===== config.mk =====
export PLATFORM = asap7
export DESIGN_NAME = mp_bus_master_flat
export DESIGN_NICKNAME = d
export VERILOG_FILES = /design/src/rtl/mp_bus_pkg.sv /design/src/rtl/mp_bus_if.sv /design/src/rtl/mp_cmd_fifo.sv /design/src/rtl/mp_bus_master.sv /design/src/flat_wrapper.sv
export SDC_FILE = /design/constraint.sdc
export NUM_CORES = 1
export LEC_CHECK = 0
export ABC_AREA = 0
export BUFFER_PORTS_ARGS = -buffer_cell BUFx3_ASAP7_75t_R
export CORE_ASPECT_RATIO = 1.5
export CORE_MARGIN = 1.2
export CORE_UTILIZATION = 55
export CORNER = BC
export CTS_CLUSTER_DIAMETER = 25
export DETAILED_ROUTE_END_ITERATION = 10
export PLACE_DENSITY_LB_ADDON = 0.12
export SYNTH_ARGS = -nofsm -noshare
export SYNTH_HDL_FRONTEND = slang
export SYNTH_SLANG_ARGS = --single-unit

===== constraint.sdc =====
# times in ps, capacitances in fF
create_clock -name Clk -period 390 [get_ports Clk]
set_input_delay 39 -clock Clk [delete_from_list [all_inputs] [get_ports Clk]]
set_output_delay 39 -clock Clk [all_outputs]
set_load 1 [all_outputs]

===== src/rtl/mp_bus_pkg.sv =====
// Shared types and constants for the mini-processor bus master.
package mp_bus_pkg;

  localparam int unsigned ADDR_W  = 16;
  localparam int unsigned WDATA_W = 32;
  localparam int unsigned RDATA_W = 64;
  localparam int unsigned OP_W    = 2;

  localparam logic [OP_W-1:0] OP_WR      = 2'b00;
  localparam logic [OP_W-1:0] OP_RD      = 2'b01;
  localparam logic [OP_W-1:0] OP_WAITINT = 2'b10;
  localparam logic [OP_W-1:0] OP_RSVD    = 2'b11;

  // Processor address map; the master itself never decodes these.
  localparam logic [ADDR_W-1:0] DATA_BASE = 16'h0100;
  localparam logic [ADDR_W-1:0] INST_BASE = 16'h0110;
  localparam logic [ADDR_W-1:0] CTRL_ADDR = 16'h0120;

  typedef enum logic [2:0] {
    ST_IDLE,
    ST_WRITE,
    ST_READ,
    ST_RDWAIT,
    ST_WAITINT
  } state_e;

  typedef struct packed {
    logic [OP_W-1:0]    op;
    logic [ADDR_W-1:0]  addr;
    logic [WDATA_W-1:0] wdata;
  } cmd_t;

endpackage


===== src/rtl/mp_bus_if.sv =====
// Processor slave-port bus: select/write/address/data plus interrupt level.
interface mp_bus_if;
  import mp_bus_pkg::*;

  logic               M_sel;
  logic               M_wr;
  logic [ADDR_W-1:0]  M_addr;
  logic [WDATA_W-1:0] M_dout;
  logic [RDATA_W-1:0] M_din;
  logic               Interrupt_in;

  modport master (
    output M_sel, M_wr, M_addr, M_dout,
    input  M_din, Interrupt_in
  );

  modport slave (
    input  M_sel, M_wr, M_addr, M_dout,
    output M_din, Interrupt_in
  );

endinterface


===== src/rtl/mp_cmd_fifo.sv =====
// Synchronous command FIFO with first-word fall-through head; DEPTH is a power of two.
module mp_cmd_fifo
  import mp_bus_pkg::*;
#(
  parameter int unsigned DEPTH = 4
) (
  input  logic Clk,
  input  logic Reset_n,
  input  logic push,
  input  logic pop,
  input  cmd_t wr_data,
  output cmd_t rd_data,
  output logic full,
  output logic empty
);

  localparam int unsigned PTR_W = (DEPTH > 1) ? $clog2(DEPTH) : 1;
  localparam int unsigned CNT_W = PTR_W + 1;

  cmd_t             mem [DEPTH];
  logic [PTR_W-1:0] wr_ptr;
  logic [PTR_W-1:0] rd_ptr;
  logic [CNT_W-1:0] count;
  logic             do_push;
  logic             do_pop;

  assign do_push = push && !full;
  assign do_pop  = pop && !empty;
  assign full    = (count == CNT_W'(DEPTH));
  assign empty   = (count == '0);
  assign rd_data = mem[rd_ptr];

  // Pointers wrap naturally because DEPTH is a power of two.
  always_ff @(posedge Clk) begin
    if (!Reset_n) begin
      wr_ptr <= '0;
      rd_ptr <= '0;
      count  <= '0;
    end else begin
      if (do_push) wr_ptr <= wr_ptr + PTR_W'(1);
      if (do_pop)  rd_ptr <= rd_ptr + PTR_W'(1);
      count <= count + CNT_W'(do_push) - CNT_W'(do_pop);
    end
  end

  // Storage carries no reset; stale entries are unreachable once pointers clear.
  always_ff @(posedge Clk) begin
    if (do_push) mem[wr_ptr] <= wr_data;
  end

endmodule


===== src/rtl/mp_bus_master.sv =====
// Bus initiator for the mini-processor slave port: queued host commands, one bus
// transaction each. Optional WAITINT timeout is enabled with MP_MASTER_TIMEOUT_EN.
module mp_bus_master
  import mp_bus_pkg::*;
#(
  parameter int unsigned DEPTH       = 4,
  parameter int unsigned TIMEOUT_CYC = 1024
) (
  input  logic               Clk,
  input  logic               Reset_n,
  input  logic               cmd_valid,
  output logic               cmd_ready,
  input  logic [OP_W-1:0]    cmd_op,
  input  logic [ADDR_W-1:0]  cmd_addr,
  input  logic [WDATA_W-1:0] cmd_wdata,
  output logic               rsp_valid,
  output logic [RDATA_W-1:0] rsp_data,
  output logic               rsp_err,
  output logic               busy,
  mp_bus_if.master           bus
);

  state_e             state;
  logic               sel_q;
  logic               wr_q;
  logic [ADDR_W-1:0]  addr_q;
  logic [WDATA_W-1:0] dout_q;

  logic fifo_full;
  logic fifo_empty;
  logic push;
  logic pop;
  cmd_t cmd_in;
  cmd_t head;

  assign cmd_in    = '{op: cmd_op, addr: cmd_addr, wdata: cmd_wdata};
  assign cmd_ready = !fifo_full;
  assign push      = cmd_valid && !fifo_full;
  assign pop       = (state == ST_IDLE) && !fifo_empty;
  assign busy      = !fifo_empty || (state != ST_IDLE);

  assign bus.M_sel  = sel_q;
  assign bus.M_wr   = wr_q;
  assign bus.M_addr = addr_q;
  assign bus.M_dout = dout_q;

  mp_cmd_fifo #(.DEPTH(DEPTH)) u_fifo (
    .Clk     (Clk),
    .Reset_n (Reset_n),
    .push    (push),
    .pop     (pop),
    .wr_data (cmd_in),
    .rd_data (head),
    .full    (fifo_full),
    .empty   (fifo_empty)
  );

`ifdef MP_MASTER_TIMEOUT_EN
  localparam int unsigned TO_W = $clog2(TIMEOUT_CYC) + 1;

  logic [TO_W-1:0] to_cnt;
  logic            to_expired;

  assign to_expired = (to_cnt == TO_W'(TIMEOUT_CYC - 1));
`else
  // Timeout limit only matters when the counter is built.
  if (TIMEOUT_CYC == 0) begin : g_timeout_unused
  end
`endif

  // Sequencer: the bus/response registers are loaded on the edge entering each state.
  always_ff @(posedge Clk) begin
    if (!Reset_n) begin
      state     <= ST_IDLE;
      sel_q     <= 1'b0;
      wr_q      <= 1'b0;
      addr_q    <= '0;
      dout_q    <= '0;
      rsp_valid <= 1'b0;
      rsp_data  <= '0;
      rsp_err   <= 1'b0;
`ifdef MP_MASTER_TIMEOUT_EN
      to_cnt    <= '0;
`endif
    end else begin
      rsp_valid <= 1'b0;
      rsp_data  <= '0;
      rsp_err   <= 1'b0;

      case (state)
        ST_IDLE: begin
          if (!fifo_empty) begin
            case (head.op)
              OP_WR: begin
                state  <= ST_WRITE;
                sel_q  <= 1'b1;
                wr_q   <= 1'b1;
                addr_q <= head.addr;
                dout_q <= head.wdata;
              end
              OP_RD: begin
                state  <= ST_READ;
                sel_q  <= 1'b1;
                wr_q   <= 1'b0;
                addr_q <= head.addr;
              end
              OP_WAITINT: begin
                state  <= ST_WAITINT;
`ifdef MP_MASTER_TIMEOUT_EN
                to_cnt <= '0;
`endif
              end
              default: begin
                rsp_valid <= 1'b1;
                rsp_err   <= 1'b1;
              end
            endcase
          end
        end

        ST_WRITE: begin
          sel_q <= 1'b0;
          wr_q  <= 1'b0;
          state <= ST_IDLE;
        end

        ST_READ: begin
          sel_q <= 1'b0;
          state <= ST_RDWAIT;
        end

        ST_RDWAIT: begin
          rsp_valid <= 1'b1;
          rsp_data  <= bus.M_din;
          state     <= ST_IDLE;
        end

        ST_WAITINT: begin
          // An interrupt seen on the expiry cycle still counts as success.
          if (bus.Interrupt_in) begin
            rsp_valid <= 1'b1;
            state     <= ST_IDLE;
          end
`ifdef MP_MASTER_TIMEOUT_EN
          else if (to_expired) begin
            rsp_valid <= 1'b1;
            rsp_err   <= 1'b1;
            state     <= ST_IDLE;
          end else begin
            to_cnt <= to_cnt + TO_W'(1);
          end
`endif
        end

        default: state <= ST_IDLE;
      endcase
    end
  end

endmodule


===== src/flat_wrapper.sv =====
// flat-port wrapper written by rule: the top's interface ports become plain ports
module mp_bus_master_flat import mp_bus_pkg::*;
#(
  parameter int unsigned DEPTH       = 4,
  parameter int unsigned TIMEOUT_CYC = 1024
)
  (Clk, Reset_n, cmd_valid, cmd_ready, cmd_op, cmd_addr, cmd_wdata, rsp_valid, rsp_data, rsp_err, busy, bus_M_sel, bus_M_wr, bus_M_addr, bus_M_dout, bus_M_din, bus_Interrupt_in);
  mp_bus_if bus_i ();
  input  logic Clk;
  input  logic Reset_n;
  input  logic cmd_valid;
  output logic cmd_ready;
  input  logic [OP_W-1:0] cmd_op;
  input  logic [ADDR_W-1:0] cmd_addr;
  input  logic [WDATA_W-1:0] cmd_wdata;
  output logic rsp_valid;
  output logic [RDATA_W-1:0] rsp_data;
  output logic rsp_err;
  output logic busy;
  output wire logic [$bits(bus_i.M_sel)-1:0] bus_M_sel;
  output wire logic [$bits(bus_i.M_wr)-1:0] bus_M_wr;
  output wire logic [$bits(bus_i.M_addr)-1:0] bus_M_addr;
  output wire logic [$bits(bus_i.M_dout)-1:0] bus_M_dout;
  input wire logic [$bits(bus_i.M_din)-1:0] bus_M_din;
  input wire logic [$bits(bus_i.Interrupt_in)-1:0] bus_Interrupt_in;
  assign bus_M_sel = bus_i.M_sel;
  assign bus_M_wr = bus_i.M_wr;
  assign bus_M_addr = bus_i.M_addr;
  assign bus_M_dout = bus_i.M_dout;
  assign bus_i.M_din = bus_M_din;
  assign bus_i.Interrupt_in = bus_Interrupt_in;
  mp_bus_master #(.DEPTH(DEPTH), .TIMEOUT_CYC(TIMEOUT_CYC)) u_core (.Clk(Clk), .Reset_n(Reset_n), .cmd_valid(cmd_valid), .cmd_ready(cmd_ready), .cmd_op(cmd_op), .cmd_addr(cmd_addr), .cmd_wdata(cmd_wdata), .rsp_valid(rsp_valid), .rsp_data(rsp_data), .rsp_err(rsp_err), .busy(busy), .bus(bus_i));
endmodule

After elaboration in Yosys (flattened, before gate mapping)
Memories as Yosys holds them, arrays and structs flattened. A register that Yosys moved wholly into a read port is not among the register bits.
Index checks and enable logic that the tools add are counted.
{"block": "totals", "out_inout_bits": 118, "memories": 1, "regBits": 126, "wordCells": 70, "ram_bits": 200, "in_bits": 118}
{"name": "u_core.u_fifo.mem", "words": 4, "word_bits": 50, "rd": 1, "rd_ports_with_merged_regs": 1, "write_ports": 1, "line": "mp_cmd_fifo.sv:20", "text": "cmd_t mem [DEPTH];"}
{"block": "classes", "reduce_logical": 23, "muxes": 18, "eq_ne": 12, "bitwise_logic": 1, "add_sub_neg": 4}
{"cell": "$pmux 3 s3", "count": 2}
{"cell": "$reduce_and 3->1", "count": 5}
{"cell": "$mux 1", "count": 8}
{"cell": "$eq 3x2->1 const B", "count": 2}
{"cell": "$eq 3x3->1 const B", "count": 2}
{"cell": "$logic_not 3->1", "count": 2}
{"cell": "$mux 3", "count": 2}
{"cell": "$ne 2x2->1 const B", "count": 3}
{"cell": "$pmux 1 s2", "count": 3}
{"cell": "$add 2x1->2 const B", "count": 2}
{"cell": "$logic_and 1x1->1", "count": 4}
{"cell": "$mux 2", "count": 2}
{"cell": "$ne 4x4->1 const B", "count": 1}
{"cell": "$reduce_and 2->1", "count": 2}
{"cell": "$reduce_bool 2->1", "count": 2}
{"cell": "$reduce_or 2->1", "count": 2}
{"cell": "$add 3x1->3", "count": 1}
{"cell": "$eq 3x1->1 const B", "count": 1}
{"cell": "$ne 3x3->1 const B", "count": 1}
{"cell": "$pmux 1 s3", "count": 1}
{"cell": "$reduce_bool 3->1", "count": 1}
{"cell": "$reduce_or 3->1", "count": 1}
{"cell": "$sub 3x1->3", "count": 1}
{"cell": "$eq 2x1->1 const B", "count": 1}
{"cell": "other kinds (5)", "count": 6}

Logic depth before layout (Yosys ltp)
Gate-level depths: netlist (run 1).
{"block": "logic_depth", "word_depth": 6, "mapped_depth": 9, "ltp_nobuf": 8}

Modules after synthesis
A second synthesis (run 1) with hierarchy kept.
{"block": "unflattened", "cells_unflattened": 1554, "hier_area_um2": 199.775}
{"module": "mp_cmd_fifo", "cells_each": 1093, "seq_area_each_um2": 60.944, "instances": 1, "area_each_um2": 138.087}
{"module": "mp_bus_master", "cells_each": 461, "seq_area_each_um2": 34.700, "instances": 1, "area_each_um2": 61.688}

Worst setup path before layout (run 1)
Ideal clock, no wire load.
{"block": "synth_path", "kind": "register to register", "startpoint": "register u_core.u_fifo.count[1]", "endpoint": "register u_core.u_fifo.count[2]", "n_path_buf": 1, "arrival_time_ps": 231.0, "path_stages_with_launch": 10, "setup_slack_ps": 144.0, "period_less_slack_ps": 246.0, "cell_sequence": "DFFHQNx1 -> NAND2x1 -> OA21x2 -> BUFx2 -> XNOR2x2 -> AND2x2 -> FAx1 -> XNOR2x2 -> XNOR2x2 -> AND2x2"}
{"block": "synth_via", "elab_chain_len": 6}
{"element": "from (decl)", "line": "mp_cmd_fifo.sv:23", "text": "logic [CNT_W-1:0] count;"}
{"element": "from (signal assigned)", "line": "mp_cmd_fifo.sv:42", "text": "count <= count + CNT_W'(do_push) - CNT_W'(do_pop);"}
{"element": "$eq 3x3->1", "line": "mp_cmd_fifo.sv:29", "text": "assign full = (count == CNT_W'(DEPTH));"}
{"element": "$logic_not 1->1", "line": "mp_cmd_fifo.sv:27, mp_bus_master.sv:38"}
{"element": "$logic_and 1x1->1", "line": "mp_bus_master.sv:38", "text": "assign push = cmd_valid && !fifo_full;"}
{"element": "$logic_and 1x1->1", "line": "mp_cmd_fifo.sv:27", "text": "assign do_push = push && !full;"}
{"element": "$add 3x1->3", "line": "mp_cmd_fifo.sv:42"}
{"element": "$sub 3x1->3 *", "line": "mp_cmd_fifo.sv:42"}
Mark *: on every way between the ends. The rest lies on a longest branch, timed or not.
A chain may end at the register's enable or synchronous reset.

==> results by group, run 1 <==
Setup path
  – Buf+Inv Stages, Crit Path: 1
  – CP max stage cell: NOR2x2
  – Worst R2R End: u_core.bus.M_dout[3]$_SDFFE_PN0P_
  – Worst-path fanout max: 50
  – R2r worst-path depth: 5
  – R2R setup slack: around 80 ps
  – CP dominant cell by count: OA211x2
  – Arrival time worst endpoint: 368 ps
  – CP top delay family: simple AND/OR/NAND/NOR gates
  – Nature of the critical path startpoint: flip-flop
  – Setup crit end kind: flip-flop
  – CP cell instances: BUFx3, OA211x2, OR3x2, NOR2x2, OA211x2
  – CP required: between 400 and 500 ps
  – Setup CP Type: flip-flop to flip-flop
  – Crit path largest cell delay: between 60 and 70 ps

Route
  – Vias: between 10,000 and 15,000
  – Detail-routed via count per cell: 6.84
  – DR iter-0 viols: 337
  – Post-Route WL: 4460 um
  – Residual DRC: 0
  – DR WL/cell: ~2.1 um
  – Drt first pass iters: 4
  – Antenna Nets Post-Route: 0

STA
  – Fin. Hold Viols: 0
  – RSZ-0062 raised after global routing: false
  – Slew @ Worst Pin: roughly 200 ps
  – Final setup fails: 0
  – Fin crit period: around 310 ps
  – Period utilization: roughly four fifths
  – Final hold slack: about 5.5 ps
  – Slew headroom: a little under two fifths
  – Setup TNS: 0 ps
  – Clock Skew: between 6 and 7 ps
  – Fin. max-slew vios: 0
  – FMAX: 3230 MHz

Clock tree
  – CTS max path bufs: 3
  – Setup repair bufs after CTS: 0
  – CTS HTree Levels: 1
  – TritonCTS buffer count: 17
  – CTS sink cnt: approximately 330
  – CTS tree: done
  – CTS Root Cell: BUFx8
  – Worst-path clk slew: approximately 17 ps
  – Later-pin clock latency in the skew report: between 60 and 70 ps

Synthesis
  – Warnings, synthesis: 1
  – Main area contributors after synthesis: DFFHQNx1, AO21x1, OA211x2
  – Mean post-synth cell area: around 0.13 um2
  – Area fraction of the dominant cell type after synthesis: between 40% and 50%
  – Distinct cells, synth: 28
  – Sequential share of the synthesized area: about half
  – Syn Inst Count: 1,509
  – Post-Syn Area: ~190 um2
  – Yosys reg bits: approximately 330
  – Dominant cell type by area after synthesis: DFFHQNx1
  – Post-Syn Nets: 1,628

Global route
  – Largest net degree at the start of global routing: 84
  – GRT Total Usage: between 10% and 20%
  – First-pass GRT wire length: approximately 7000 um
  – Gr ovfl total: 0
  – Vias in the first global route: between 10,000 and 15,000

Run
  – Max cap viols: 0

Final layout
  – Area grow syn2layout: 22.6%
  – Commonest non-fill, non-tap cell in the layout: DFFHQNx1
  – Ant diodes: 0
  – Final nets: 2,029
  – Layout cell share with drive strength beyond 1: 41.2%
  – Most frequent cells in the layout: DFFHQNx1, BUFx2, BUFx3

Hold path
  – Hold Path Class: primary input to flip-flop
  – Hold path endpoint: u_core.u_fifo.mem[3][18]$_DFFE_PP_
  – Hold Crit Start: cmd_wdata[18]
  – Worst Hold Path Cells: 4

Power and ir drop
  – Peak supply drop: about 7.7 mV
  – PD cells: about 24,000 nW/um2
  – Total power: 0.00564 W
  – Leak Pwr: between 150 and 200 nW

Floorplan
  – Height of the die: 25.5 um
  – FP Rows: 84
  – Initial Util: between 50% and 60%
  – Die Span X: 17.8 um
  – Top Ports: 236
  – Die ar.: around 450 um2
  – Area of the core: ~350 um2

Run status
  – Status: finished, final reports clean

Placed design
  – Gpl congestion: 0.519
  – DP Wirelength: about 2600 um
  – IO Port Bufs: 235
[synthesized netlist by cell type]
cell type	number
BUFx3	13
OA211x2	135
AND4x1	68
NOR2x2	1
NAND3x1	2
OR2x2	4
BUFx2	99
NOR2x1	120
NAND2x2	1
BUFx4f	5
DFFHQNx1	328
AO221x1	1
AND2x2	73
AND3x1	10
AO21x1	205
AOI21x1	1
BUFx6f	2
AND5x1	1
AND3x2	1
XOR2x2	1
INVx1	225
NAND2x1	135
FAx1	1
OA21x2	34
OR3x1	4
OR4x1	32
OAI21x1	2
XNOR2x2	5
[kinds of logic (layout without fill, tap and decap cells)]
family | count (synthesis) | after routing | share of synthesized area, %
XOR/XNOR | 6 | 6 | 0.494
AND/OR/NAND/NOR | 452 | 452 | 21.2
flip-flops | 328 | 328 | 49.1
adder cells (fa/ha/maj) | 1 | 1 | 0.105
AO/OA/AOI/OAI | 378 | 378 | 19.3
buffers and inverters | 344 | 756 | 9.79
[flip-flops by register name (all words and copies together), names as in the netlist, 2 cells and up, named ones only]
register and flops:
u_core.u_fifo.mem 200, u_core.u_fifo.count 3, u_core.rsp_data 64, u_core.u_fifo.wr_ptr 2, u_core.state 3, u_core.bus.M_dout 32
u_core.bus.M_addr 16, u_core.u_fifo.rd_ptr 2
[layer usage]
| metal | part of all wire (%) | track usage, % | wire length, um |
|---|---|---|---|
| M2 | 38 | 26.6 | 1710 |
| M6 | 0 | 0 | 0 |
| M5 | 2.2 | 2.05 | 97 |
| M4 | 9.2 | 2.31 | 408 |
| M3 | 50 | 24.7 | 2240 |
| M7 | 0 | 0 | 0 |
[stage by stage]
| step | area, um2 | setup WS (ps) | cells | util [%] |
|---|---|---|---|---|
| CTS | 239 | 83.1 | 2084 | 68.8 |
| floorplan | 195 | 144 | 1509 | - |
| global route | 239 | 70.2 | 2089 | 68.9 |
| global placement | 214 | 81.2 | 1816 | 61.7 |
| detailed placement | 214 | 80.4 | 1816 | 61.7 |
| finish | 239 | 79.9 | 2089 | 68.9 |
[how the worst max path moves through the flow]
stage                                            from                                 end  slack (ps)  cells after the start
floorplan           u_core.u_fifo.count[1]$_SDFF_PN0_   u_core.u_fifo.count[2]$_SDFF_PN0_         144                      9
global placement                            flip-flop   u_core.bus.M_dout[0]$_SDFFE_PN0P_          81                      5
detailed placement                          flip-flop   u_core.bus.M_dout[3]$_SDFFE_PN0P_          80                      5
CTS                                         flip-flop  u_core.bus.M_dout[22]$_SDFFE_PN0P_          83                      5
global route                                flip-flop  u_core.bus.M_dout[24]$_SDFFE_PN0P_          70                      5
finish                                      flip-flop   u_core.bus.M_dout[3]$_SDFFE_PN0P_          80                      5
[cell type report]
type	instances	area, um2
Multi-Input combinational cell	837	80.3
Inverter	225	9.84
Tap cell	168	4.90
Timing Repair Buffer	501	40.9
Fill cell	1776	108
Sequential cell	328	95.7
Clock buffer	28	6.75
Clock inverter	2	0.583
[what timing repair did]
action	4_1_cts	5_1_grt
endpoints found under the hold margin	264	7
resized for setup	0	0
hold buffers	238	5
[worst reg2reg max path, stage delays in order, from the launching register on]
cell	delay, ps
DFFHQNx1	39
BUFx3	44
OA211x2	57
OR3x2	56
NOR2x2	64
OA211x2	42
[where the power goes]
| group | leakage, nW | total (W) | switching, W | internal (W) |
|---|---|---|---|---|
| Sequential | 52.0 | 0.00244 | 0.000325 | 0.00211 |
| Combinational | 92.6 | 0.00227 | 0.00105 | 0.00122 |
| Clock | 6.95 | 0.000936 | 0.000449 | 0.000487 |
| Total | 152 | 0.00564 | 0.00182 | 0.00382 |
(Power assumes the default switching activity.)
==> run 2, diff against run 1 <==
Settings changed: CORE_UTILIZATION 55 to 52.
Clock period 390 ps to 270 ps, I/O delays scaled along.
==> results by group, run 2 (same netlist as run 1, synthesis figures left out) <==
Setup path
  – CP cell instances: NAND2x1, OA21x2, BUFx4f, AND3x2, BUFx6f, NOR2x1, AO21x1, BUFx2
  – CP required: 334 ps (-114 ps)
  – Setup crit end kind: flip-flop
  – CP max stage cell: DFFHQNx2
  – Worst-path fanout max: 54 (+8.0%)
  – R2R Path Start: u_core.u_fifo.count[0]$_SDFF_PN0_
  – Launch point of the critical path: u_core.u_fifo.count[0]$_SDFF_PN0_
  – Nature of the critical path startpoint: flip-flop
  – Crit path largest cell delay: 52 ps (-10 ps)
  – Buf+Inv Stages, Crit Path: 3 (+2)
  – Setup CP Type: flip-flop to flip-flop
  – Arrival time worst endpoint: 342 ps (-26 ps)
  – CP top delay family: simple AND/OR/NAND/NOR gates

Clock tree
  – TritonCTS buffer count: 17 (unchanged)
  – CTS Root Cell: BUFx8
  – CTS max path bufs: 3 (unchanged)
  – Worst-path clk slew: 16 ps (about the same)
  – CTS HTree Levels: 1 (unchanged)
  – CTS tree: done
  – CTS sink cnt: 328 (unchanged)
  – Later-pin clock latency in the skew report: 68 ps (about the same)

Run status
  – Status: complete, but fails checks
  – Violated checks: negative setup slack

STA
  – Period utilization: 103% (+23 points)
  – Slew @ Worst Pin: 173 ps (-26.9 ps)
  – Final setup fails: 8 (+8)
  – Clock Skew: 6.94 ps (+0.272 ps)
  – Fin. Hold Viols: 0 (unchanged)
  – RSZ-0062 raised after global routing: false
  – Slew headroom: 45.8% (+8.4 points)
  – FMAX: 3600 MHz (+12%)
  – Post-route setup slack: -7.76 ps (-87.7 ps)
  – Fin crit period: 278 ps (-32.3 ps)
  – Setup TNS: -42.7 ps (-42.7 ps)
  – Fin. max-slew vios: 0 (unchanged)

Hold path
  – Hold Path Class: primary input to flip-flop
  – Hold Crit Start: cmd_wdata[24]

Route
  – Residual DRC: 0 (unchanged)
  – M4 wire len: 506 um (+24%)
  – Drt first pass iters: 4 (unchanged)
  – M3 routed WL: 2300 um (+3.0%)
  – DR top layer: M5
  – M2 wire length: 1740 um (+1.4%)
  – DR iter-0 viols: 379 (+12%)
  – Antenna Nets Post-Route: 0 (unchanged)
  – DR WL/cell: 2.07 um (-3.1%)
  – Post-Route WL: 4650 um (+4.4%)
  – Detail-routed via count per cell: 6.72 (-1.7%)
  – Vias: 15,100 (+6.0%)

Final layout
  – Most frequent cells in the layout: BUFx2, DFFHQNx1, BUFx3
  – Area grow syn2layout: 28.9%
  – Largest register FFs: 200 (unchanged)
  – Layout cell share with drive strength beyond 1: 45.7% (+4.5 points)
  – Most flop-heavy register: u_core.u_fifo.mem
  – Final nets: 2,186 (+7.7%)
  – Commonest non-fill, non-tap cell in the layout: BUFx2
  – Ant diodes: 0 (unchanged)

Global route
  – Gr ovfl total: 0 (unchanged)
  – Vias in the first global route: 14,100 (+4.7%)
  – GRT Total Usage: 11.5% (-0.045 points)
  – Largest net degree at the start of global routing: 69 (-18%)
  – First-pass GRT wire length: 7190 um (+3.4%)

Placed design
  – Gpl congestion: 0.553 (+6.5%)
  – IO Port Bufs: 235 (unchanged)
  – DP Wirelength: 2690 um (+4.2%)

Power and ir drop
  – Leak Pwr: 161 nW (+6.4%)
  – PD cells: 33,400 nW/um2 (+41%)
  – Total power: 0.00838 W (+49%)
  – Peak supply drop: 13.9 mV (+81%)

Floorplan
  – Die Span X: 18.2 um (+2.5%)
  – FP Rows: 87 (+3.6%)
  – Top Ports: 236 (unchanged)
  – Area of the core: 369 um2 (+6.5%)
  – Height of the die: 26.1 um (+2.6%)
  – Die ar.: 475 um2 (+5.1%)
  – Initial Util: 52.8% (-3.4 points)

Run
  – Max cap viols: 0 (unchanged)
-- run 2: cell count changes in the layout (fill, tap and decap cells not counted), moves of 2 or more --
cell / before / now
BUFx12: 3 / 1
BUFx2: 248 / 389
BUFx3: 248 / 257
BUFx6f: 10 / 14
DFFHQNx1: 327 / 325
DFFHQNx2: 0 / 2
INVx3: 0 / 2
-- run 2: routing by layer --
| layer | global-route usage (%) | vias to the layer above |
|---|---|---|
| M4 | 2.42 | 96 |
| M5 | 2.11 | 0 |
| M7 | 0 | - |
| M3 | 24.7 | 880 |
| M6 | 0 | 0 |
| M2 | 26.3 | 8125 |
| M1 | - | 6040 |
-- run 2: final cells by class --
cell class                 instances  area (um2)
fill                            1823         118
tap                              174        5.07
timing repair buffer             658        52.8
clock inverter                     5       0.802
multi-input combinational        837        80.3
clock buffer                      25        6.58
sequential                       328        95.7
inverter                         225        9.84
-- run 2: repair_timing --
item	4_1_cts	5_1_grt
setup buffers	0	0
hold buffers	375	11
endpoints found under the hold margin	266	16
endpoints found under the setup margin	0	6
gates resized for setup	0	3
-- run 2: worst register-to-register path, stage by stage, from the launching register on --
cell      delay, ps
DFFHQNx2         52
NAND2x1          17
OA21x2           25
BUFx4f           28
AND3x2           30
BUFx6f           21
NOR2x1           67
AO21x1           20
BUFx2            14
-- run 2: worst paths after layout --
path                                   endpoint  slack, ps  cells past startpoint
min          u_core.u_fifo.mem[1][24]$_DFFE_PP_          2                      4
max           u_core.u_fifo.mem[2][2]$_DFFE_PP_         -8                      8
min reg2reg  u_core.u_fifo.mem[3][28]$_DFFE_PP_         45                      2
max reg2reg   u_core.u_fifo.mem[2][2]$_DFFE_PP_         -8                      8
-- run 2: per-stage QoR --
step	hold WS, ps	area (um2)	cells	worst slack, ps	util [%]
after floorplan	30.0	195	1509	24.0	-
after global placement	41.0	215	1836	31.2	58.4
after detailed placement	41.1	215	1836	25.6	58.4
after CTS	-25.0	250	2241	13.3	67.8
after global routing	0.0500	251	2252	3.96	68.0
final	2.10	251	2252	-7.76	68.0
-- run 2: power by group --
group	switching (W)	internal, W
combinational	0.00159	0.00193
sequential	0.000450	0.00305
clock	0.000664	0.000700
